==> src/rtl/fifo_wr_arbiter.sv <==
// fifo_wr_arbiter: round-robin burst arbiter that shares one async-FIFO
// write port among NREQ requesters, all clocked by wclk.
//   wclk, wrst_n      : write clock, async active-low reset
//   req, wdata_req    : per-requester level request and packed data
//   ack               : one-hot per-word accept (combinational)
//   gnt, busy         : registered current owner / grant-active flag
//   wfull, winc, wdata: FIFO write-side handshake
module fifo_wr_arbiter #(
  parameter int NREQ  = 4,
  parameter int DSIZE = 8,
  parameter int BURST = 4
) (
  input  logic                  wclk,
  input  logic                  wrst_n,
  input  logic [NREQ-1:0]       req,
  input  logic [NREQ*DSIZE-1:0] wdata_req,
  output logic [NREQ-1:0]       ack,
  output logic [NREQ-1:0]       gnt,
  output logic                  busy,
  input  logic                  wfull,
  output logic                  winc,
  output logic [DSIZE-1:0]      wdata
);

  localparam int OW = $clog2(NREQ);
  localparam int CW = $clog2(BURST) + 1;
  localparam logic [CW-1:0] CMAX = CW'(BURST - 1);
  localparam logic [NREQ-1:0] ONE = NREQ'(1);

  typedef enum logic {
    IDLE,
    GRANT
  } state_t;

  state_t          state_q, state_d;
  logic [OW-1:0]   owner_q, owner_d;
  logic [OW-1:0]   last_q, last_d;
  logic [CW-1:0]   cnt_q, cnt_d;
  logic [NREQ-1:0] gnt_q, gnt_d;
  logic            busy_q, busy_d;

  logic [NREQ-1:0][DSIZE-1:0] slots;
  logic            in_grant;
  logic            own_req;
  logic            rel;
  logic            found;
  logic [OW-1:0]   win;
  logic [OW-1:0]   cand;

  assign slots    = wdata_req;
  assign in_grant = (state_q == GRANT);
  assign own_req  = req[owner_q];

  assign winc  = in_grant && own_req && !wfull;
  assign ack   = winc ? (ONE << owner_q) : '0;
  assign wdata = in_grant ? slots[owner_q] : '0;
  assign gnt   = gnt_q;
  assign busy  = busy_q;

  // Search starts one past the last winner, so the requester that
  // just released is examined last.
  always_comb begin
    found = 1'b0;
    win   = '0;
    cand  = '0;
    for (int i = 1; i <= NREQ; i++) begin
      cand = OW'((int'(last_q) + i) % NREQ);
      if (!found && req[cand]) begin
        found = 1'b1;
        win   = cand;
      end
    end
  end

  always_comb begin
    state_d = state_q;
    owner_d = owner_q;
    last_d  = last_q;
    cnt_d   = cnt_q;
    rel     = 1'b0;
    unique case (state_q)
      IDLE:    rel = 1'b1;
      GRANT:   rel = !own_req || (winc && cnt_q == CMAX);
      default: rel = 1'b0;
    endcase
    if (rel) begin
      cnt_d = '0;
      if (found) begin
        state_d = GRANT;
        owner_d = win;
        last_d  = win;
      end else begin
        state_d = IDLE;
      end
    end else if (winc) begin
      cnt_d = cnt_q + CW'(1);
    end
    busy_d = (state_d == GRANT);
    gnt_d  = busy_d ? (ONE << owner_d) : '0;
  end

  always_ff @(posedge wclk or negedge wrst_n) begin
    if (!wrst_n) begin
      state_q <= IDLE;
      owner_q <= '0;
      last_q  <= OW'(NREQ - 1);
      cnt_q   <= '0;
      gnt_q   <= '0;
      busy_q  <= 1'b0;
    end else begin
      state_q <= state_d;
      owner_q <= owner_d;
      last_q  <= last_d;
      cnt_q   <= cnt_d;
      gnt_q   <= gnt_d;
      busy_q  <= busy_d;
    end
  end

endmodule

==> config.mk <==
export PLATFORM = asap7
export DESIGN_NAME = fifo_wr_arbiter
export DESIGN_NICKNAME = d
export VERILOG_FILES = /design/src/rtl/fifo_wr_arbiter.sv
export SDC_FILE = /design/constraint.sdc
export NUM_CORES = 1
export LEC_CHECK = 0
export CORE_MARGIN = 3
export CORE_UTILIZATION = 50
export CORNER = WC
export CTS_CLUSTER_SIZE = 20
export DETAILED_ROUTE_END_ITERATION = 10
export DONT_BUFFER_PORTS = 1
export GPL_ROUTABILITY_DRIVEN = 0
export PLACE_DENSITY = 0.68
export SLEW_MARGIN = 15
export SYNTH_ARGS = -nofsm -noshare
export SYNTH_HDL_FRONTEND = slang
export SYNTH_SLANG_ARGS = --single-unit
==> constraint.sdc <==
# times in ps, capacitances in fF
create_clock -name wclk -period 570 [get_ports wclk]
set_input_delay 114 -clock wclk [delete_from_list [all_inputs] [get_ports wclk]]
set_output_delay 114 -clock wclk [all_outputs]
set_load 2 [all_outputs]
Word level (Yosys, flattened, before mapping). Index checks and enable logic that the tools add are counted.

Output and inout bits: 18. Memories kept: 0. Logic and storage cells: 63. Flip-flop bits (word level): 12. Bits in writable memories: 0. Bits in latches: 0. Memory bits (read-only): 0. Input port bits: 39.

Reductions and logical operators: 14. $mul: 0. Divide/modulo/power cells: 0. Bitwise operators: 1. Shift operators: 2. Equality and inequality tests: 1. Order comparisons: 5. Mux-type cells: 30. Add/subtract/negate cells: 5.

Operator list (number): binary-select mux 8 bit (select 2 bit) (1); 2-to-1 mux 8 bit (2); less-than comparator 2 x 3 -> 1 bit (second input constant) (5); 2-to-1 mux 2 bit (6); 2-to-1 mux 1 bit (11); binary-select mux 1 bit (select 2 bit) (5); 2-to-1 mux 4 bit (2); left shift 1 x 2 -> 4 bit (first input constant) (2); logical AND 1 bit (6); 2-to-1 mux 3 bit (2); logical NOT 1 bit (5); adder 2 x 1 -> 2 bit (second input constant) (2); adder 2 bit (second input constant) (2); adder 3 x 1 -> 3 bit (second input constant) (1); equality test 3 x 2 -> 1 bit (second input constant) (1); case mux 1 bit (2 select lines) (1); AND reduction 2 bit (1); nonzero test 2 bit (1); logical OR 1 bit (1); NOT 1 bit (1).

Longest topological paths before layout. Gate-level depths: netlist (run 1).

Depth after elaboration: 17. Mapped depth: 6. Mapped depth without buffers: 5.

Worst setup path after synthesis (run 1). No wires, ideal clock.

Kind: register -> output. Start: register owner_q[0]. End: output port wdata[2]. Arrival: 354.4 ps. Cell stages (with the launch flop): 7. Path buffers: 3. Slack: 101.6 ps. Cell sequence: DFFASRHQNx1 > BUFx2 > BUFx2 > AND2x2 > AO21x1 > OA211x2 > BUFx2.

Cells in the longest elaborated chain, start to end: 3.

Ends and longest elaborated chain: from (decl) (RTL line 36) `logic [OW-1:0] owner_q, owner_d;`; from (signal assigned) (RTL line 112) `owner_q <= owner_d;`; binary-select mux 8 bit (select 2 bit) (RTL line 56) `assign wdata = in_grant ? slots[owner_q] : '0;`; 2-to-1 mux 8 bit (implied by the code) (RTL line 56); 2-to-1 mux 8 bit (RTL line 56); to (decl) (RTL line 22) `output logic [DSIZE-1:0] wdata`.

No other way between the ends. The select of a mux whose other input is x is not followed.

Worst setup path after layout (run 1).
Start: register owner_q[0]. End: output port ack[3].

Cells in the longest elaborated chain, start to end: 5. Elaborated cells on any way between the ends: 6. Those cells by class: 1 x shift; 3 x mux; 2 x reduce/logical.

Ends and longest elaborated chain: binary-select mux 1 bit (select 2 bit) (RTL line 52) `assign own_req = req[owner_q];`; 2-to-1 mux 1 bit (implied by the code) (RTL line 52); logical AND 1 bit (2 in a row) (RTL line 54) `assign winc = in_grant && own_req && !wfull;`; 2-to-1 mux 4 bit (*) (RTL line 55) `assign ack = winc ? (ONE << owner_q) : '0;`; to (decl) (RTL line 17) `output logic [NREQ-1:0] ack,`.

Mark *: on every way between the ends. The rest lies on a longest branch, timed or not. The select of a mux whose other input is x is not followed.

==> results of run 1 <==
[routing by layer]
metal	vias up	global-route usage	routed length, µm
M1	490	-	-
M2	658	0.0625	144
M3	82	0.0581	157
M4	31	0.0349	77
M5	0	0.0363	74
M6	0	0	0
M7	-	0	0
[worst reg2reg max path, stage by stage (launching register included)]
cell and delay [ps]:
DFFASRHQNx1 125, INVx2 36, AO21x1 43, AO22x1 61, BUFx2 52, AND4x1 54, AO31x2 38
[power groups by stage]
| stage | logic [µW] | registers [µW] | clock network (µW) |
|---|---|---|---|
| final | 112 | 35.3 | 15.1 |
| after global routing | 119 | 36.1 | 16.1 |
| after CTS | 114 | 35.2 | 15.5 |
| after detailed placement | 111 | 36.4 | 0 |
| after global placement | 110 | 36.3 | 0 |
| after floorplan | 112 | 34.5 | 0 |
[cells by family (layout without fill, tap and decap cells)]
family,Yosys count,count (layout),share of synthesized area
AOI/OAI and AO/OA,47,47,0.324
xor gates and xnor gates,1,1,0.00952
buffers and inverters,31,27,0.116
DFF,12,12,0.270
other,1,12,0.00260
and+or+nand+nor,53,53,0.278
[worst max-delay path by stage]
stage / cells past startpoint / slack [ps] / to / startpoint
final: 5 / 25 / ack[3] / owner_q[0]
after global routing: 5 / 9 / ack[3] / owner_q[0]
after CTS: 5 / 10 / ack[3] / owner_q[0]
after detailed placement: 5 / 63 / ack[3] / owner_q[0]
after global placement: 5 / 77 / ack[3] / owner_q[0]
after floorplan: 6 / 102 / wdata[2] / owner_q[0]
[layout make-up]
cell class | instances | area share
tie | 12 | 0.0288
multi-input combinational | 101 | 0.566
tap | 40 | 0.0641
inverter | 15 | 0.0377
sequential | 12 | 0.250
clock buffer | 4 | 0.0216
timing repair buffer | 8 | 0.0321
[registers in the layout (all words and copies together), names as in the netlist]
signal,flops
cnt_q,3
busy,1
last_q,2
owner_q,2
gnt,4
[cells in the mapped netlist (all sizes together)]
cell type and n:
TIEHI 1, AO21 23, OR3 3, AND2 24, INV 15, AND3 9
AOI221 1, NAND2 1, XOR2 1, OR2 10, AO22 2, AO211 1
BUF 16, AO31 3, AND4 3, DFFASRHQN 12, OA211 10, AO221 1
AOI22 1, OAI21 2, NOR2 3, OA21 3
[through the flow]
step                      instances  utilization
after global routing            192        0.583
after floorplan                 156            -
after global placement          185        0.563
after detailed placement        185        0.563
final                           192        0.583
after CTS                       191        0.580
[repair_timing]
item / in CTS / in global routing
resized for setup: 0 / 1
setup buffers: 2 / 0
setup endpoints to repair: 4 / 1
hold buffers: 0 / 1
endpoints found under the hold margin: 0 / 2
==> results.ini, run 1 <==
[place]
dpl_cell_area_um2=17.6
dpl_worst_slack_ps=63.3
dpl.hpwl_um=389
portBuffers=0

[sta]
slew_violations=0
max_freq_ghz=1.83
finalCriticalPeriod_ps=545
final.setup_skew_ps=3.89
finalSetupViolCount=0
timing.slew.headroom=0.661
finalHoldViolations=0
tns_ps=0
fin_ws_ps=25.0
worst-slew-pin-transition_ps=108
holdWs_ps=15.5
fin_crit_sh=0.956
rsz0062_at_grt=false

[worst_setup_path]
r2r_slack_ps=134
r2r_cells=6
crit_chain=INVx2, AO21x1, AO22x1, BUFx2, AND3x1
critical_path_class=reg2out
worstSetupStartpointType=flop
crit_fanout=7
r2r_start=owner_q[0]
cpPeakStageDelay_ps=125
cp-end-kind=output pin
crit_slowest_cell=DFFASRHQNx1
path_buf_inv=2
path_delay_family=flip-flops
critPathRequiredTime_ps=456
cp.arrival_ps=431
reg2reg_to=gnt[0]

[floorplanning]
die_h_um=11.8
num_rows=20
dieWidth_um=11.8
ioPinCount=57
coreArea_um2=31.2
initial_core_util=0.540
die_area_um2=139

[final_layout]
fin_area_um2=18.2
multi_input_area_um2=10.3
regArea_um2=4.55
area_growth_pct=8.05
final_cell_mix=AND2x2 (24), AO21x1 (21), INVx1 (13)
n_antenna_cell=0
final_common_cell=AND2x2
fin_nets=192
drive_gt1_frac=0.454
nFillCells=184

[detailed_routing]
avgViaCountPerCell=6.57
wl_um=454
drcViolationCount=0
drtPass1Iterations=2
wl_per_cell_um=2.36
ant_nets=0
num_vias=1261
drt_iter0_drc=70

[pwr]
power.share.clock=0.093
cell_internal_pwr_uw=95.3
total_power_uw=163
switching_power_uw=67.1
p_leak_uw=0.173
sw_frac_of_total=0.413
ir_drop_v=0.00475
pwr-share-seq=0.217
power_density_nw_per_um2=8930
power_frac_comb=0.690

[global_route]
grt_pass1_wl_um=650
grt_use_total=0.0378
grt_max_degree=18
grt_pass1_vias=1226
overflow=0

[synthesis]
yosys-top-cells-area=DFFASRHQNx1 (27%), AND2x2 (12%), AO21x1 (11%)
synthesis.area_um2=16.8
synth_top_cell_by_area=DFFASRHQNx1
ys_ff_latch=12
synth_warnings=1
syn_avg_cell_area_um2=0.116
post_synth_num_cell_types=26
ys_seq_area_frac=0.270
syn_inst=145
yosysTopAreaCellShare=0.270

[outcome]
status=finished clean

[clocking]
cts_inserted_buffers=3
cts.sinks=12
cts_root_buffer=BUFx2
tritoncts=built
htreeDepth=1
path_clk_slew_ps=35
clk_latency_ps=59
clock_path_buffers=2

[hold_path]
holdCritPathClass=in2async

[flow_run]
cap_violations=0

(Power assumes the default switching activity.)
==> run 2: changes to the inputs <==
--- a/config.mk
+++ b/config.mk
@@ -6,13 +6,12 @@
 export NUM_CORES = 1
 export LEC_CHECK = 0
 export CORE_MARGIN = 3
-export CORE_UTILIZATION = 50
+export CORE_UTILIZATION = 45
 export CORNER = WC
 export CTS_CLUSTER_SIZE = 20
 export DETAILED_ROUTE_END_ITERATION = 10
 export DONT_BUFFER_PORTS = 1
 export GPL_ROUTABILITY_DRIVEN = 0
-export PLACE_DENSITY = 0.68
 export SLEW_MARGIN = 15
 export SYNTH_ARGS = -nofsm -noshare
 export SYNTH_HDL_FRONTEND = slang
==> run 2 against run 1 <==
Sequential share of layout area rose by 0.14 points. Cell area decreased by 0.56%. Hold slack got worse by 2.2 ps. Clock skew rose by 0.088 ps. Die area up 5.4%. Count of clock-buffer cells in the layout stayed put. Largest power group unchanged. Clock power about the same.
==> results.ini, run 2 (synthesis gave the netlist of run 1 again) <==
[floorplanning]
ioPinCount=57
coreArea_um2=34.3
initial_core_util=0.491
dieWidth_um=12.1
num_rows=21
die_h_um=12.1
die_area_um2=147

[sta]
worst-slew-pin-transition_ps=111
slew_violations=0
final.setup_skew_ps=3.98
max_freq_ghz=1.87
fin_crit_sh=0.940
rsz0062_at_grt=false
tns_ps=0
finalCriticalPeriod_ps=536
finalSetupViolCount=0
finalHoldViolations=0
timing.slew.headroom=0.653

[worst_setup_path]
cpPeakStageDelay_ps=109
critical_path_class=reg2out
path_buf_inv=1
critPathRequiredTime_ps=456
crit_slowest_cell=DFFASRHQNx1
crit_fanout=21
cp-end-kind=output pin
crit_chain=BUFx2, AND2x2, AO21x1, OR2x2, OA211x2
cp.arrival_ps=422
worstSetupStartpointType=flop
path_delay_family=flip-flops

[global_route]
grt_use_total=0.0362
overflow=0
grt_max_degree=22
grt_pass1_wl_um=662
grt_pass1_vias=1191

[detailed_routing]
drtPass1Iterations=2
ant_nets=0
wl_m3_um=147
drcViolationCount=0
drt-m2-wl_um=148
wl_per_cell_um=2.36
num_vias=1257
wl_um=453
avgViaCountPerCell=6.55
drt_iter0_drc=22
wl_m4_um=80

[flow_run]
cap_violations=0

[outcome]
status=finished clean

[pwr]
pwr-share-seq=0.217
power.share.clock=0.096
power_density_nw_per_um2=8880
ir_drop_v=0.00233
total_power_uw=161
p_leak_uw=0.170
power_frac_comb=0.687
sw_frac_of_total=0.414
cell_internal_pwr_uw=94.0
switching_power_uw=66.4

[final_layout]
final_cell_mix=AND2x2 (24), AO21x1 (21), INVx1 (14)
final_common_cell=AND2x2
drive_gt1_frac=0.440
fin_nets=190
area_growth_pct=7.45
n_antenna_cell=0
largest_reg_flops=4

[clocking]
clock_path_buffers=2
tritoncts=built
htreeDepth=1
cts_inserted_buffers=3
clk_latency_ps=61
cts_root_buffer=BUFx2
cts.sinks=12
cts_resized=0
path_clk_slew_ps=36

[hold_path]
holdCritPathClass=in2async

[place]
dpl.hpwl_um=397
portBuffers=0

-- run 2: worst reg2reg max path, stage by stage, from the launching register on --
cell         delay (ps)
DFFASRHQNx1         109
INVx1                44
AO21x1               45
AO22x1               44
BUFx2                50
AND4x1               57
AO31x2               39
-- run 2: path summary, 6_finish.rpt --
path                                  end  depth (start not counted)  slack (ps)  startpoint
min in group wclk                cnt_q[1]                          2          59       wfull
worst min register to register   cnt_q[2]                          2          93    cnt_q[2]
max in group asynchronous       last_q[0]                          1         501      wrst_n
worst min-delay path               gnt[3]                          0          13      wrst_n
worst max-delay path             wdata[4]                          5          34  owner_q[0]
worst max register to register     gnt[2]                          6         156  owner_q[0]
-- run 2: stage by stage --
stage	std cells	hold slack [ps]	util	cell area, µm²	setup slack [ps]
global placement	187	73.3	0.514	17.6	112
finish	192	13.2	0.528	18.1	34.3
CTS	192	11.6	0.528	18.1	30.8
floorplan	156	71.2	-	17.3	102
global route	192	7.99	0.528	18.1	16.5
detailed placement	187	73.6	0.514	17.6	106
-- run 2: per-layer routing --
metal  part of all wire  up-vias  track usage
M1                    -      486            -
M2                 0.33      640       0.0651
M3                 0.32       98       0.0495
M4                 0.18       33       0.0317
M5                 0.17        0       0.0385
M6                    0        0            0
M7                    0        -            0
-- run 2: what timing repair did --
action	CTS	global route
endpoints found under the hold margin	2	0
hold buffers	1	0
setup buffers	0	0
-- run 2: cell type report --
cell class / count / area [µm²]
Inverter: 15 / 0.671
Multi-Input combinational cell: 101 / 10.3
Sequential cell: 12 / 4.55
Clock buffer: 4 / 0.394
Tie cell: 12 / 0.525
Timing Repair Buffer: 6 / 0.437
Tap cell: 42 / 1.22
Fill cell: 227 / 16.2
-- run 2: power by group through the flow --
stage | registers [µW] | logic [µW] | clock network (µW)
floorplan | 34.5 | 112 | 0
global placement | 35.3 | 111 | 0
detailed placement | 35.4 | 112 | 0
CTS | 35.0 | 113 | 15.7
global route | 35.6 | 118 | 16.3
finish | 34.9 | 110 | 15.4
==> run 3: changes to the inputs <==
==> constraint.sdc (replaced) <==
# times in ps, capacitances in fF
create_clock -name wclk -period 570 [get_ports wclk]
set_input_delay 57 -clock wclk [delete_from_list [all_inputs] [get_ports wclk]]
set_output_delay 57 -clock wclk [all_outputs]
set_load 2 [all_outputs]
==> run 3 against run 2 <==
Fmax up 3.6%. Combinational power about the same. Critical path type unchanged. Largest cell class unchanged. Core utilization is 0.21 points higher.
==> results.ini, run 3 (synthesis gave the netlist of run 1 again) <==
[worst_setup_path]
crit_chain=INVx1, AO21x1, AO22x1, AND2x2, AND3x1
r2r_start=owner_q[0]
cp-end-kind=output pin
crit_fanout=11
path_delay_family=compound AO/OA/AOI/OAI gates
critical_path_class=reg2out
cpPeakStageDelay_ps=121
cp.arrival_ps=460
worstSetupStartpointType=flop
cp-startpoint=owner_q[0]
crit_slowest_cell=DFFASRHQNx1
critPathRequiredTime_ps=513
path_buf_inv=1

[final_layout]
area_growth_pct=7.88
final_common_cell=AND2x2
multi_input_area_um2=10.3
largest_reg_flops=4
final_cell_mix=AND2x2 (24), AO21x1 (21), INVx1 (14)
n_antenna_cell=0
drive_gt1_frac=0.444
nFillCells=188
regArea_um2=4.55
fin_nets=191

[pwr]
cell_internal_pwr_uw=93.3
power.share.clock=0.097
power_density_nw_per_um2=8860
power_frac_comb=0.683
sw_frac_of_total=0.419
switching_power_uw=67.5
pwr-share-seq=0.220
ir_drop_v=0.00181
p_leak_uw=0.171

[sta]
finalSetupViolCount=0
slew_violations=0
final.setup_skew_ps=4.11
fin_ws_ps=52.8
worst-slew-pin-transition_ps=111
rsz0062_at_grt=false
tns_ps=0
finalHoldViolations=0
max_freq_ghz=1.93
fin_crit_sh=0.907
finalCriticalPeriod_ps=517
timing.slew.headroom=0.653

[global_route]
grt_pass1_vias=1220
grt_max_degree=20
grt_use_total=0.0364
grt_pass1_wl_um=664
overflow=0

[detailed_routing]
wl_per_cell_um=2.41
drtPass1Iterations=2
avgViaCountPerCell=6.48
ant_nets=0
drt_iter0_drc=23
wl_um=466
drcViolationCount=0
num_vias=1250

[floorplanning]
num_rows=21
die_h_um=12.1
die_area_um2=147
ioPinCount=57
initial_core_util=0.491
dieWidth_um=12.1
coreArea_um2=34.3

[hold_path]
holdCritPathClass=in2async

[clocking]
cts_resized=0
path_clk_slew_ps=36
tritoncts=built
cts_inserted_buffers=3
holdBufCountCts=2
cts.sinks=12
clock_path_buffers=2
clk_latency_ps=61
cts_root_buffer=BUFx2
htreeDepth=1
cts_setup_buffers=0

[place]
dpl.hpwl_um=395
portBuffers=0
dpl_worst_slack_ps=126

[flow_run]
cap_violations=0

[outcome]
status=finished clean

==> run 3: changes by cell type in the layout (fill, tap and decap cells not counted), sizes merged <==
cell,previous run,this run
BUF,10,11
==> run 3: layer usage <==
metal | up-vias | wire length, µm | track usage
M5 | 2 | 70 | 0.0344
M7 | - | 0 | 0
M1 | 488 | - | -
M6 | 0 | 0 | 0
M2 | 636 | 152 | 0.0609
M4 | 32 | 86 | 0.0360
M3 | 92 | 157 | 0.0539
==> run 3: cell type report <==
cell class                 count  share of cell area
sequential                    12               0.250
tie                           12              0.0289
tap                           42              0.0674
timing repair buffer           7              0.0281
inverter                      15              0.0369
clock buffer                   4              0.0217
multi-input combinational    101               0.567
==> run 3: metrics by stage <==
stage          cells  utilization  power, µW  hold WS (ps)  cell area [µm²]
6_report         193        0.530        161          18.7             18.2
5_1_grt          193        0.530        169          16.8             18.2
4_1_cts          192        0.528        163          1.78             18.1
3_5_place_dp     186        0.512        147          16.4             17.6
3_3_place_gp     186        0.512        146          16.4             17.6
2_1_floorplan    156            -        147          14.2             17.3
==> run 3: path summary, 6_finish.rpt <==
| kind | to | slack [ps] | depth (start not counted) |
|---|---|---|---|
| max | ack[1] | 53 | 5 |
| min | gnt[1] | 19 | 2 |
| min in group wclk | busy | 22 | 1 |
| max in group asynchronous | last_q[0] | 495 | 2 |
| min reg2reg | cnt_q[2] | 94 | 2 |
| max reg2reg | last_q[0] | 150 | 5 |
==> run 3: power by group through the flow <==
stage               registers (µW)  clock network [µW]  logic, µW
floorplan                     34.5                   0        112
global placement              35.6                   0        110
detailed placement            35.9                   0        111
CTS                           35.4                15.8        112
global route                  35.9                16.4        117
finish                        35.5                15.6        110
